### config.mk
export PLATFORM = asap7
export DESIGN_NAME = cache_lookup_ctrl
export DESIGN_NICKNAME = d
export VERILOG_FILES = /design/src/rtl/cache_lookup_ctrl.sv
export SDC_FILE = /design/constraint.sdc
export NUM_CORES = 1
export LEC_CHECK = 0
export BUFFER_PORTS_ARGS = -buffer_cell BUFx2_ASAP7_75t_R
export CAP_MARGIN = 20
export CORE_MARGIN = 1.2
export CORE_UTILIZATION = 40
export CORNER = TC
export CTS_CLUSTER_DIAMETER = 15
export DETAILED_ROUTE_END_ITERATION = 7
export HOLD_SLACK_MARGIN = 15.0
export PLACE_DENSITY = 0.57
export SLEW_MARGIN = 25
export SYNTH_ARGS = -nofsm -noshare
export SYNTH_HDL_FRONTEND = slang
export SYNTH_SLANG_ARGS = --single-unit
### constraint.sdc
# times in ps, capacitances in fF
create_clock -name clk -period 330 [get_ports clk]
set_input_delay 49.5 -clock clk [delete_from_list [all_inputs] [get_ports clk]]
set_output_delay 49.5 -clock clk [all_outputs]
set_load 5 [all_outputs]
### src/rtl/cache_lookup_ctrl.sv
// rtl/cache_lookup_ctrl.sv - direct-mapped read-cache controller with valid-bit RAM port and refill handshake
module cache_lookup_ctrl #(
  parameter int INDEX     = 3,
  parameter int CACHESIZE = 8,
  parameter int MEM_BITS  = 5,
  parameter int DATA_W    = 8,
  parameter int CNT_W     = 8
) (
  input  logic                clk,
  input  logic                reset,
  input  logic                cpu_req,
  input  logic [MEM_BITS-1:0] cpu_addr,
  output logic                cpu_ready,
  output logic                cpu_rvalid,
  output logic [DATA_W-1:0]   cpu_rdata,
  output logic                cpu_hit,
  output logic [INDEX-1:0]    vr_address,
  output logic                vr_read,
  output logic                vr_write,
  input  logic                vr_valid,
  output logic                mem_req,
  output logic [MEM_BITS-1:0] mem_addr,
  input  logic                mem_ack,
  input  logic [DATA_W-1:0]   mem_rdata,
  output logic [CNT_W-1:0]    hit_cnt,
  output logic [CNT_W-1:0]    miss_cnt
);

  localparam int TAG_W = MEM_BITS - INDEX;

  typedef enum logic [2:0] {
    IDLE    = 3'd0,
    LOOKUP  = 3'd1,
    COMPARE = 3'd2,
    MISS    = 3'd3,
    FILL    = 3'd4,
    RESPOND = 3'd5
  } state_t;

  state_t              state;
  logic [MEM_BITS-1:0] req_addr;
  logic [TAG_W-1:0]    tag_q;

  // Line storage; validity lives only in the external valid-bit RAM, so no reset here
  logic [DATA_W-1:0]   data_mem [CACHESIZE];
  logic [TAG_W-1:0]    tag_mem  [CACHESIZE];

  logic [INDEX-1:0]    req_idx;
  logic [TAG_W-1:0]    req_tag;
  logic                hit_now;
  logic                fill_now;

  assign req_idx  = req_addr[INDEX-1:0];
  assign req_tag  = req_addr[MEM_BITS-1:INDEX];
  assign hit_now  = vr_valid && (tag_q == req_tag);
  // A refill is committed only on an acknowledged MISS cycle that is not being reset
  assign fill_now = !reset && (state == MISS) && mem_ack;

  // Refill write of the data and tag arrays when the memory acknowledges
  always_ff @(posedge clk) begin
    if (fill_now) begin
      data_mem[req_idx] <= mem_rdata;
      tag_mem[req_idx]  <= req_tag;
    end
  end

  // Controller FSM; every output is registered and set on entry to the state that owns it
  always_ff @(posedge clk) begin
    if (reset) begin
      state      <= IDLE;
      req_addr   <= '0;
      tag_q      <= '0;
      cpu_ready  <= 1'b1;
      cpu_rvalid <= 1'b0;
      cpu_rdata  <= '0;
      cpu_hit    <= 1'b0;
      vr_address <= '0;
      vr_read    <= 1'b0;
      vr_write   <= 1'b0;
      mem_req    <= 1'b0;
      mem_addr   <= '0;
      hit_cnt    <= '0;
      miss_cnt   <= '0;
    end else begin
      case (state)
        IDLE: begin
          if (cpu_req) begin
            req_addr   <= cpu_addr;
            cpu_ready  <= 1'b0;
            vr_read    <= 1'b1;
            vr_address <= cpu_addr[INDEX-1:0];
            state      <= LOOKUP;
          end
        end
        LOOKUP: begin
          // vr_valid for this index arrives registered during COMPARE
          tag_q   <= tag_mem[req_idx];
          vr_read <= 1'b0;
          state   <= COMPARE;
        end
        COMPARE: begin
          if (hit_now) begin
            cpu_rdata  <= data_mem[req_idx];
            cpu_rvalid <= 1'b1;
            cpu_hit    <= 1'b1;
            if (hit_cnt != {CNT_W{1'b1}}) hit_cnt <= hit_cnt + 1'b1;
            state      <= RESPOND;
          end else begin
            mem_req    <= 1'b1;
            mem_addr   <= req_addr;
            if (miss_cnt != {CNT_W{1'b1}}) miss_cnt <= miss_cnt + 1'b1;
            state      <= MISS;
          end
        end
        MISS: begin
          if (mem_ack) begin
            cpu_rdata <= mem_rdata;
            mem_req   <= 1'b0;
            vr_write  <= 1'b1;
            state     <= FILL;
          end
        end
        FILL: begin
          vr_write   <= 1'b0;
          cpu_rvalid <= 1'b1;
          cpu_hit    <= 1'b0;
          state      <= RESPOND;
        end
        RESPOND: begin
          cpu_rvalid <= 1'b0;
          cpu_hit    <= 1'b0;
          cpu_ready  <= 1'b1;
          state      <= IDLE;
        end
        default: begin
          state     <= IDLE;
          cpu_ready <= 1'b1;
        end
      endcase
    end
  end

endmodule
### asap7_excerpts/config.mk
# From asap7/config.mk (excerpt)
# A value set with ?= is a default, which the design's own settings replace.
export DONT_USE_CELLS          = *x1p*_ASAP7* *xp*_ASAP7*
export DONT_USE_CELLS          += SDF* ICG*
export PLACE_DENSITY ?= 0.60
export MIN_ROUTING_LAYER       ?= M2
export MIN_CLK_ROUTING_LAYER   ?= M4
export MAX_ROUTING_LAYER       ?= M7
### asap7_excerpts/tech.lef
# From asap7/lef/asap7_tech_1x_201209.lef (excerpt)
LAYER M1
  TYPE ROUTING ;
  DIRECTION VERTICAL ;
  PITCH 0.036 ;
  WIDTH 0.018 ;
END M1
LAYER M2
  TYPE ROUTING ;
  DIRECTION HORIZONTAL ;
  WIDTH 0.018 ;
  PITCH 0.045 0.036 ;
END M2
LAYER M3
  TYPE ROUTING ;
  DIRECTION VERTICAL ;
  PITCH 0.036 ;
  WIDTH 0.018 ;
END M3
LAYER M4
  TYPE ROUTING ;
  DIRECTION HORIZONTAL ;
  PITCH 0.048 ;
  WIDTH 0.024 ;
END M4
LAYER M5
  TYPE ROUTING ;
  DIRECTION VERTICAL ;
  PITCH 0.048 ;
  WIDTH 0.024 ;
END M5
LAYER M6
  TYPE ROUTING ;
  DIRECTION HORIZONTAL ;
  PITCH 0.064 ;
  WIDTH 0.032 ;
END M6
LAYER M7
  TYPE ROUTING ;
  DIRECTION VERTICAL ;
  PITCH 0.064 ;
  WIDTH 0.032 ;
  TYPE ROUTING ;
  DIRECTION VERTICAL ;
END M7
# From asap7/lef/asap7sc7p5t_28_R_1x_220121a.lef (excerpt)
SITE asap7sc7p5t
  CLASS CORE ;
  SIZE 0.054 BY 0.270 ;
END asap7sc7p5t
### asap7_excerpts/setRC.tcl
# From asap7/setRC.tcl (excerpt)
# Resistance in kohm and capacitance in fF, per um of wire. Final timing uses extracted values instead.
set_layer_rc -layer M2 -resistance 4.62311E-02 -capacitance 1.84542E-01
set_layer_rc -layer M3 -resistance 3.63251E-02 -capacitance 1.53955E-01
set_layer_rc -layer M4 -resistance 2.03083E-02 -capacitance 1.89434E-01
set_layer_rc -layer M5 -resistance 1.93005E-02 -capacitance 1.71593E-01
set_layer_rc -layer M6 -resistance 1.18619E-02 -capacitance 1.76146E-01
set_layer_rc -layer M7 -resistance 1.25311E-02 -capacitance 1.47030E-01
set_wire_rc -signal -resistance 3.23151E-02 -capacitance 1.73323E-01
set_wire_rc -clock -resistance 5.13971E-02 -capacitance 1.44549E-01
### asap7_excerpts/cells.lib
/* Parts of the Liberty data used for synthesis and timing (excerpt, values as in the source). It
   holds, for a selection of cell families, the type with the most total area after synthesis of the
   first run. Some cells of the worst setup path after layout of the first run are included. Delay
   tables are given for some arcs of that path, cut to the rows and columns near its slews and
   loads. Units and nominal conditions, the same in each file, are given once. Everything else is
   left out. */
/* asap7/lib/NLDM/asap7sc7p5t_AO_RVT_TT_nldm_211120.lib.gz */
library (asap7sc7p5t_AO_RVT_TT_nldm_211120) {
  delay_model : table_lookup;
  capacitive_load_unit (1,ff);
  leakage_power_unit : "1pW";
  time_unit : "1ps";
  voltage_unit : "1V";
  nom_temperature : 25;
  nom_voltage : 0.7;
  operating_conditions (PVT_0P7V_25C) {
    process : 1;
    temperature : 25;
    voltage : 0.7;
  }
  cell (AO21x1_ASAP7_75t_R) {
    area : 0.08748;
    leakage_power () {
      value : 121.333;
    }
    pin (Y) {
      direction : output;
      function : "(A1 * A2) + (B)";
    }
    pin (A1) {
      direction : input;
      capacitance : 0.556025;
    }
    pin (A2) {
      direction : input;
      capacitance : 0.57002;
    }
    pin (B) {
      direction : input;
      capacitance : 0.570737;
    }
  }
}
/* asap7/lib/NLDM/asap7sc7p5t_INVBUF_RVT_TT_nldm_220122.lib.gz */
library (asap7sc7p5t_INVBUF_RVT_TT_nldm_211120) {
  lu_table_template (delay_template_7x7_x1) {
    variable_1 : input_net_transition;
    variable_2 : total_output_net_capacitance;
  }
  cell (BUFx3_ASAP7_75t_R) {
    area : 0.08748;
    pin (Y) {
      direction : output;
      function : "A";
      timing () {
        related_pin : "A";
        timing_sense : positive_unate;
        timing_type : combinational;
        cell_rise (delay_template_7x7_x1) {
          index_1 ("10, 20, 40, 80");
          index_2 ("2.88, 5.76, 11.52");
          values ( \
            "19.5031, 23.7218, 31.6066", \
            "22.7706, 26.961, 34.7612", \
            "28.069, 32.3295, 40.228", \
            "35.2581, 39.5581, 47.4627" \
          );
        }
      }
    }
    pin (A) {
      direction : input;
      capacitance : 0.62959;
    }
  }
}
/* asap7/lib/NLDM/asap7sc7p5t_SEQ_RVT_TT_nldm_220123.lib */
library (asap7sc7p5t_SEQ_RVT_TT_nldm_220123) {
  lu_table_template (delay_template_7x7) {
    variable_1 : input_net_transition;
    variable_2 : total_output_net_capacitance;
  }
  cell (DFFHQNx1_ASAP7_75t_R) {
    area : 0.2916;
    leakage_power () {
      value : 229.737;
    }
    pin (QN) {
      direction : output;
      function : "IQN";
      timing () {
        related_pin : "CLK";
        timing_sense : non_unate;
        timing_type : rising_edge;
        cell_fall (delay_template_7x7) {
          index_1 ("10, 20");
          index_2 ("1.44, 2.88");
          values ( \
            "52.3665, 60.6831", \
            "55.6394, 63.9543" \
          );
        }
      }
    }
    pin (CLK) {
      direction : input;
      capacitance : 0.474736;
    }
    pin (D) {
      direction : input;
      capacitance : 0.558822;
    }
    ff (IQN,IQNN) {
      clocked_on : "CLK";
      next_state : "!D";
    }
  }
}
/* asap7/lib/NLDM/asap7sc7p5t_SIMPLE_RVT_TT_nldm_211120.lib.gz */
library (asap7sc7p5t_SIMPLE_RVT_TT_nldm_211120) {
  lu_table_template (delay_template_7x7_x1) {
    variable_1 : input_net_transition;
    variable_2 : total_output_net_capacitance;
  }
  cell (AND2x2_ASAP7_75t_R) {
    area : 0.08748;
    pin (Y) {
      direction : output;
      function : "(A * B)";
      timing () {
        related_pin : "B";
        timing_sense : positive_unate;
        timing_type : combinational;
        cell_rise (delay_template_7x7_x1) {
          index_1 ("20, 40");
          index_2 ("5.76, 11.52, 23.04");
          values ( \
            "33.958, 45.7099, 68.6626", \
            "39.2134, 50.9233, 73.883" \
          );
        }
      }
    }
    pin (A) {
      direction : input;
      capacitance : 0.483326;
    }
    pin (B) {
      direction : input;
      capacitance : 0.526322;
    }
  }
  cell (NAND2x1_ASAP7_75t_R) {
    area : 0.08748;
    leakage_power () {
      value : 91.2355;
    }
    pin (Y) {
      direction : output;
      function : "(!A) + (!B)";
    }
    pin (A) {
      direction : input;
      capacitance : 0.990183;
    }
    pin (B) {
      direction : input;
      capacitance : 0.990331;
    }
  }
  cell (NOR2x1_ASAP7_75t_R) {
    area : 0.08748;
    pin (Y) {
      direction : output;
      function : "(!A * !B)";
      timing () {
        related_pin : "B";
        timing_sense : negative_unate;
        timing_type : combinational;
        cell_fall (delay_template_7x7_x1) {
          index_1 ("80, 160");
          index_2 ("0.72, 1.44");
          values ( \
            "20.1884, 25.9605", \
            "26.9752, 34.8514" \
          );
        }
      }
    }
    pin (A) {
      direction : input;
      capacitance : 1.00136;
    }
    pin (B) {
      direction : input;
      capacitance : 1.01718;
    }
  }
}
* Cells and area after synthesis of the first run, for the excerpt's cell types
Cells by type:
- DFFHQNx1 | number 128, area 37.325 µm²
- AO21x1 | number 93, area 8.136 µm²
- NAND2x1 | number 62, area 5.424 µm²
- NOR2x1 | number 50, area 4.374 µm²
- AND2x2 | number 26, area 2.274 µm²
- BUFx3 | number 9, area 0.787 µm²
- types not in the excerpt (31) | number 310, area 27.877 µm²
- total | number 678, area 86.197 µm²

* Slew, load and delay along the final worst setup path of the first run
Extracted parasitics: loads include the wires, and delays are computed at the effective capacitance, not at the whole load.
Start of the path: path type reg-to-reg, launch clock arrival 81.4 ps
Arcs:
- DFFHQNx1 | pins CLK->QN, edges rise->fall, wire delay to the input 0.0 ps, input transition 14.0 ps, fanout 2, load 1.86 fF, cell delay 56.0 ps, output arrival 137.5 ps
- NOR2x1 | pins B->Y, edges fall->rise, wire delay to the input 0.1 ps, input transition 28.5 ps, fanout 5, load 4.36 fF, cell delay 30.0 ps, output arrival 167.6 ps
- AND5x1 | pins E->Y, edges rise->rise, wire delay to the input 0.3 ps, input transition 45.3 ps, fanout 2, load 1.77 fF, cell delay 49.9 ps, output arrival 217.9 ps
- BUFx3 | pins A->Y, edges rise->rise, wire delay to the input 0.1 ps, input transition 26.0 ps, fanout 12, load 9.57 fF, cell delay 32.6 ps, output arrival 250.6 ps
- AND2x2 | pins B->Y, edges rise->rise, wire delay to the input 2.6 ps, input transition 35.3 ps, fanout 20, load 18.31 fF, cell delay 61.2 ps, output arrival 314.4 ps
- NOR2x1 | pins B->Y, edges rise->fall, wire delay to the input 4.3 ps, input transition 91.3 ps, fanout 1, load 0.80 fF, cell delay 21.8 ps, output arrival 340.6 ps
- AO21x1 | pins B->Y, edges fall->fall, wire delay to the input 0.1 ps, input transition 23.2 ps, fanout 1, load 0.71 fF, cell delay 25.3 ps, output arrival 365.9 ps
At the end point: arrival time 366.0 ps, data required time 404.8 ps, slack 38.8 ps

==> metrics, run 1 <==
outcome=finished, final reports clean; Worst Path Class, Setup=flop to flop; hold_buf cts=19; main combinational cell family by area after synthesis=compound AO/OA/AOI/OAI gates; Iter 0 DRT Violations=a little under 100; Distinct cells, synth=37; Die X=17.1 um; commonest non-fill, non-tap cell in the layout=DFFHQNx1; fraction of layout cells with a size suffix above 1=roughly a third; max_slew headroom=45.7%; Port-buffer cells=55; final worst slack=38.8 ps; hpwl dp=1280 um; die area=292 um2; Synthesized Nets=696; Compound-Gate Fraction of Synth Area=23.4%; Ports=between 50 and 60; CTS H-tree lvls=4; post-synthesis cell area=approximately 86 um2; commonest cells after routing, fill and taps aside=128 x DFFHQNx1, 93 x AO21x1, 78 x INVx1, 78 x BUFx2, 62 x NAND2x1; minimum clock period after layout=291 ps; # rows=53; antenna viol nets, final=0; DRC viols=0; hold slack=20.1 ps; root buffer cell=BUFx4; number of global-route vias before repair=5,617; DP Cell Count=810; Worst Path Max Fanout=20; ys async rst share=0%; adder-cell share of the synthesized area=0%; GP Congestion=approximately 0.56; WL/cell=2.10 um; Crit path required time=405 ps; FILL cells=1,092; VDD IR max=4.51 mV; Hold Path Class=input port to flop; dominant synthesized flop cell=DFFHQNx1; FMAX=3430 MHz; WP data arrival=between 300 and 400 ps; CP Capture Type=flop; crit start category=flop; starting density of the core=41.2%; Max Cap Viol=0; remaining global-route overflow=0; clock tree from TritonCTS=built; area of the core=209 um2; via count=5,889; synth warn=1; Seq cells post-synth=128; Bufs on Longest Clock Path=2; RSZ-0062 raised after global routing=no; simple-gate share of the synthesized area=approximately 23%; Seq/Total Area, Yosys=43.3%; Post-Place Worst Slack=39.0 ps; # Post-CTS Setup Buffers=0; clock sink count=about 130; Max Slew Vio Count=0; number of diodes=0; clk slew on worst S/H paths=14 ps; nets@finish=763; setup tns final=0 ps; xor/xnor share of the synthesized area=1.59%; via/cell ratio=6.82; Synth-to-Final Area Change=15.1%; first-pass GRT wire length=2850 um; Chip Height=17.1 um; Worst-Skew Late Latency=around 83 ps; final WL=1810 um; Final Hold Violating Endpoints=0; Gate Count Post-Synth=678; Setup-failing EPs final=0; Pre-antenna DRT Iters=4; Syn Area/Cell=0.127 um2; GRT Total Usage=around 7.8%; CTS buffer count=17; Leakage Power=97.4 nW; clock skew=approximately 5.7 ps; Final period util=88.2%; Worst Tran Pin Value=~170 ps; cts repair resizes=0; final std cells w/o fill=approximately 860; pwr/cell area=13,600 nW/um2; largest net degree at the start of global routing=31
-- flip-flops by register name, summed over array words and instances, names as in the netlist, 3 cells and up, named ones only --
signal,cells
req_addr,3
tag_mem,16
mem_addr,5
cpu_rdata,8
hit_cnt,8
data_mem,64
state,3
miss_cnt,8
-- worst paths after layout --
kind / start / endpoint / slack (ps) / depth (start not counted)
worst max-delay path: state[1] / data_mem[6][6] / 39 / 6
worst min-delay path: cpu_addr[1] / flop / 20 / 3
worst max register to register: state[1] / data_mem[6][6] / 39 / 6
worst min register to register: miss_cnt[7] / miss_cnt[7] / 61 / 1
-- per-layer routing --
layer	track usage, %	routed length [um]	vias up
M4	2.34	126	28
M3	16.0	907	246
M5	1.81	26	0
M6	0	0	0
M1	-	-	2390
M7	0	0	-
M2	17.5	754	3225
-- cell usage after synthesis (all sizes together) (17+ instances only) --
| master | instances | area [um2] |
|---|---|---|
| AND2 | 27 | 2.42 |
| AND3 | 23 | 2.01 |
| AO21 | 93 | 8.14 |
| BUF | 48 | 3.92 |
| DFFHQN | 128 | 37.3 |
| INV | 80 | 3.53 |
| NAND2 | 62 | 5.42 |
| NOR2 | 50 | 4.37 |
| OA21 | 35 | 3.57 |
| OA211 | 36 | 4.20 |
| OR2 | 21 | 1.84 |
| OR3 | 17 | 1.50 |
-- metrics by stage --
step	total power [mW]	area (um2)	util, %
after global placement	0.771	91.1	43.5
after detailed placement	0.772	91.1	43.5
after global routing	1.38	99.2	47.4
final	1.35	99.2	47.4
after CTS	1.36	99.0	47.3
after floorplan	0.740	86.2	-
-- where the power goes --
group,switching [mW],internal [mW],total (mW)
registers,0.0243,0.520,0.544
clock network,0.190,0.399,0.589
logic,0.113,0.105,0.219
total,0.327,1.02,1.35
-- layout make-up --
type	count	area, um2	share of cell area (%)
sequential	128	37.3	37.6
inverter	80	3.53	3.56
timing repair buffer	96	7.33	7.39
tap	106	3.09	3.12
multi-input combinational	422	41.4	41.8
clock inverter	2	0.146	0.147
clock buffer	30	6.33	6.38
-- critical path: stages (launching register included) --
cell and delay, ps:
DFFHQNx1 56, NOR2x1 30, AND5x1 50, BUFx3 33, AND2x2 61, NOR2x1 22
AO21x1 25
-- logic make-up after synthesis --
group | Yosys count
flip-flops | 128
AND/OR/NAND/NOR | 219
AO/OA/AOI/OAI | 195
XOR/XNOR | 8
buffers and inverters | 128
Note: power is estimated with default switching activity, not from simulation.
==> run 2: changes to the inputs <==
Settings changed: CORE_MARGIN 1.2 to default.
==> run 2 against run 1 <==
Against the previous run: via count up 1.4%; non-clock buffer count unchanged; register-to-register slack worse by 7 ps; first-iteration DRC count up 47%; worst setup slack worse by 6.6 ps; sequential share of layout area up 0.48 points; critical path type unchanged.
==> metrics, run 2 (same netlist as run 1, synthesis figures left out) <==
outcome=finished, final reports clean; Worst Tran Pin Value=116 ps (-57.8 ps); final worst slack=32.3 ps (-6.56 ps); largest net degree at the start of global routing=35 (+13%); commonest non-fill, non-tap cell in the layout=DFFHQNx1; grt M3 use=16.1% (+0.066 points); max FFs per register=64 (unchanged); Final Instance Area=97.9 um2 (-1.2%); Max Cap Viol=0 (unchanged); via/cell ratio=6.90 (+1.2%); Pre-antenna DRT Iters=3 (-1); largest register by flop count=data_mem; FMAX=3360 MHz (-2.2%); GRT Total Usage=8.00% (+0.24 points); clock tree from TritonCTS=built; via count=5,973 (+1.4%); Final period util=90.2% (+2.0 points); RSZ-0062 raised after global routing=no; Port-buffer cells=55 (unchanged); Chip Height=16.7 um (-2.3%); CP bufs+invs=1 (unchanged); DRC viols=0 (unchanged); area of the core=213 um2 (+1.9%); CTS H-tree lvls=4 (unchanged); busiest grt layer=M2; CTS buffer count=17 (unchanged); cells along the critical path=BUFx10 -> NAND2x1 -> OA211x2 -> AO21x1 -> OR3x1 -> AO32x1; number of diodes=0 (unchanged); crit start category=flop; Cell Area, Placed=91.4 um2 (+0.29%); VDD IR max=3.36 mV (-26%); setup tns final=0 ps (unchanged); GP Congestion=0.571 (+1.5%); largest delay contributor family on the critical path=compound AO/OA/AOI/OAI gates; WL/cell=2.10 um (-0.12%); WP data arrival=373 ps (+7 ps); Hold Path Class=input port to flop; Post-Place Worst Slack=37.0 ps (-2.04 ps); M4 Use GR=2.69% (+0.35 points); clock sink count=128 (unchanged); remaining global-route overflow=0 (unchanged); number of global-route vias before repair=5,701 (+1.5%); GR Util M2=18.5% (+1.1 points); Worst Path Max Fanout=34 (+70%); first-pass GRT wire length=2850 um (+0.21%); minimum clock period after layout=298 ps (+6.56 ps); Setup-failing EPs final=0 (unchanged); total power=1.24 mW (-8.5%); root buffer cell=BUFx4; commonest cells after routing, fill and taps aside=128 x DFFHQNx1, 93 x AO21x1, 80 x BUFx2; final WL=1820 um (+0.11%); Iter 0 DRT Violations=146 (+47%); Max Slew Vio Count=0 (unchanged); sequential cell area=37.3 um2 (unchanged); Crit path required time=405 ps (about the same); hpwl dp=1290 um (+0.78%); nets@finish=763 (unchanged); Largest regs=data_mem x64, tag_mem x16; FILL cells=1,038 (-4.9%); Die X=16.7 um (-2.3%); Final Hold Violating Endpoints=0 (unchanged); Worst Path Class, Setup=flop to flop; starting density of the core=40.4% (-0.76 points); fraction of layout cells with a size suffix above 1=33.8% (unchanged); multi-input combinational cell area=41.4 um2 (unchanged); Synth-to-Final Area Change=13.6%; Ports=56 (unchanged); Final Util=45.9% (-1.5 points); # rows=54 (+1.9%); Leakage Power=95.3 nW (-2.2%); Worst-Skew Late Latency=84 ps (about the same); clk slew on worst S/H paths=15 ps (about the same); antenna viol nets, final=0 (unchanged); clock skew=6.67 ps (+0.967 ps); pwr/cell area=12,600 nW/um2 (-7.3%); CP Capture Type=flop; die area=278 um2 (-4.6%); max_slew headroom=63.8% (+18 points); Critical Path Slowest Stage Cell=DFFHQNx1; Crit path largest cell delay=87 ps (+26 ps); # Post-CTS Setup Buffers=0 (unchanged); Bufs on Longest Clock Path=2 (unchanged)
-- run 2: metrics by stage --
step           hold slack, ps  instances
6_report                 19.6        866
5_1_grt                  15.5        866
4_1_cts                  15.8        865
3_5_place_dp             60.9        813
3_3_place_gp             58.9        813
2_1_floorplan            57.0        678
-- run 2: timing repair --
item	CTS	global route
endpoints found under the hold margin	65	2
hold buffers	20	1
gates resized for setup	0	0
endpoints found under the setup margin	0	0
-- run 2: worst register-to-register path, stage delays in order, from the launching register on --
cell,delay (ps)
DFFHQNx1,87
BUFx10,50
NAND2x1,27
OA211x2,39
AO21x1,23
OR3x1,31
AO32x1,31
-- run 2: path summary, 6_finish.rpt --
path                             startpoint           end  slack, ps  depth (start not counted)
worst max-delay path                   flop  cpu_rdata[5]         32                          6
worst min register to register  miss_cnt[7]   miss_cnt[7]         61                          1
worst max register to register         flop  cpu_rdata[5]         32                          6
worst min-delay path                mem_ack      state[1]         20                          4
-- run 2: report_power, final --
group	switching (mW)	internal (mW)	leakage, nW
Combinational	0.115	0.106	60.3
Clock	0.190	0.283	7.17
Sequential	0.0237	0.520	27.9
-- run 2: area by class of cell --
cell class / count / share of cell area, %
clock buffers: 25 / 4.57
clock inverters: 7 / 0.581
inverters: 80 / 3.60
multi-input cells: 422 / 42.3
flip-flops and latches: 128 / 38.1
well taps: 108 / 3.22
repair buffers: 96 / 7.62
-- run 2: routing by layer --
layer | wire (um) | share of wire, %
M5 | 22 | 1.2
M6 | 0 | 0
M4 | 131 | 7.2
M7 | 0 | 0
M2 | 780 | 43
M3 | 882 | 49
==> run 3: changes to the inputs <==
Settings changed: MAX_ROUTING_LAYER from default to M5.
==> run 3 against run 2 <==
Against the previous run: cell count did not move; highest routed layer unchanged; non-clock buffer count unchanged; power increased by 4.4%; combinational power hardly changed; die area unchanged; via count decreased by 0.33%; first-iteration DRC count decreased by 19%; critical endpoint unchanged.
==> metrics, run 3 (same netlist as run 1, synthesis figures left out) <==
Iter 0 DRT Violations=118 (-19%); clock sink count=128 (unchanged); clock skew=4.95 ps (-1.72 ps); # rows=54 (unchanged); starting density of the core=40.4% (unchanged); GRT Total Usage=10.5% (+2.5 points); clock network power share=40.8% (+2.6 points); Worst-Skew Late Latency=83 ps (about the same); Worst Tran Pin Value=116 ps (+0.206 ps); pwr/cell area=13,100 nW/um2 (+3.6%); via/cell ratio=6.87 (-0.33%); final WL=1810 um (-0.11%); Bufs on Longest Clock Path=2 (unchanged); FMAX=3340 MHz (-0.48%); Logic pwr share=17.1% (-0.8 points); CP Capture Type=flop; hpwl dp=1300 um (+0.79%); M2 WL=786 um (+0.77%); Worst Path Max Fanout=34 (unchanged); Worst Path Class, Setup=flop to flop; Pre-antenna DRT Iters=4 (+1); Post-Place Worst Slack=38.2 ps (+1.23 ps); # Post-CTS Setup Buffers=0 (unchanged); Largest regs=data_mem x64, tag_mem x16; DRC viols=0 (unchanged); minimum clock period after layout=299 ps (+1.44 ps); die area=278 um2 (unchanged); crit start category=flop; nets@finish=763 (unchanged); wire length on M4=113 um (-14%); fraction of layout cells with a size suffix above 1=33.8% (unchanged); GP Congestion=0.639 (+12%); max_slew headroom=63.7% (-0.065 points); R2R setup slack=31 ps (about the same); hold slack=20.8 ps (+1.25 ps); root buffer cell=BUFx4; largest register by flop count=data_mem; number of diodes=0 (unchanged); setup tns final=0 ps (unchanged); Setup-failing EPs final=0 (unchanged); first-pass GRT wire length=2860 um (+0.21%); Hold Path Class=input port to flop; WL/cell=2.09 um (-0.11%); Flop pwr share=42.1% (-1.8 points); clk slew on worst S/H paths=15 ps (about the same); VDD IR max=3.58 mV (+6.6%); clock tree from TritonCTS=built; P_int=0.952 mW (+4.7%); Crit path required time=398 ps (-6 ps); outcome=finished, final reports clean; CTS buffer count=17 (unchanged); Synth-to-Final Area Change=14.4%; Max Slew Vio Count=0 (unchanged); final worst slack=30.8 ps (-1.44 ps); sw frac=26.3% (-0.27 points); Final period util=90.7% (+0.44 points); Die X=16.7 um (unchanged); Ports=56 (unchanged); WL M3=878 um (-0.45%); commonest cells after routing, fill and taps aside=128 x DFFHQNx1, 93 x AO21x1, 78 x INVx1; Max Cap Viol=0 (unchanged); RSZ-0062 raised after global routing=no; CTS H-tree lvls=4 (unchanged); Final Hold Violating Endpoints=0 (unchanged); area of the core=213 um2 (unchanged); remaining global-route overflow=0 (unchanged); Net Sw Power=0.339 mW (+3.3%); largest net degree at the start of global routing=35 (unchanged); antenna viol nets, final=0 (unchanged); Leakage Power=96.5 nW (+1.2%); commonest non-fill, non-tap cell in the layout=DFFHQNx1; Chip Height=16.7 um (unchanged); Port-buffer cells=55 (unchanged); max FFs per register=64 (unchanged); via count=5,953 (-0.33%); number of global-route vias before repair=5,611 (-1.6%); WP data arrival=368 ps (-5 ps)
run 3: changes by cell type in the layout (fill, tap and decap cells not counted):
cell    previous run  this run
BUFx4f             0         3
BUFx2             80        76
BUFx10            21        19
INVx3              5         4
BUFx24             0         2
INVx6              0         2
run 3: critical path: stages (launching register included):
cell      delay (ps)
DFFHQNx1          84
BUFx10            51
OR2x2             33
OA211x2           37
AOI211x1          15
OR3x1             22
AO32x1            26
run 3: cell type report:
type / instances / area [um2]
fill: 1091 / 115
clock inverter: 8 / 0.729
inverter: 80 / 3.53
clock buffer: 24 / 5.00
sequential: 128 / 37.3
timing repair buffer: 96 / 7.46
multi-input combinational: 422 / 41.4
tap: 108 / 3.15
run 3: worst paths after layout:
path          startpoint      endpoint  cells past startpoint
max                 flop  cpu_rdata[5]                      6
min              mem_ack      state[1]                      4
max reg2reg         flop  cpu_rdata[5]                      6
min reg2reg  miss_cnt[7]   miss_cnt[7]                      1
run 3: stage by stage:
step	cells	instance area (um2)	util [%]	power [mW]
global placement	813	91.4	42.8	0.773
detailed placement	813	91.4	42.8	0.774
finish	866	98.6	46.2	1.29
floorplan	678	86.2	-	0.740
global route	866	98.6	46.2	1.32
CTS	866	98.6	46.2	1.30
run 3: repair_timing:
item,CTS,global route
endpoints found under the hold margin,71,0
resized for setup,0,0
hold buffers,21,0
run 3: power groups by stage:
stage | sequential, mW | clock [mW] | combinational, mW
2_1_floorplan | 0.553 | 0 | 0.187
3_3_place_gp | 0.558 | 0 | 0.216
3_5_place_dp | 0.558 | 0 | 0.216
4_1_cts | 0.543 | 0.531 | 0.222
5_1_grt | 0.544 | 0.547 | 0.232
6_report | 0.543 | 0.527 | 0.221
run 3: layer usage:
metal,vias up,GRT usage [%],part of all wire (%)
M1,2390,-,-
M5,0,2.18,2.0
M2,3254,18.9,43
M3,270,16.0,48
M7,-,-,0
M6,0,-,0
M4,39,2.16,6.2
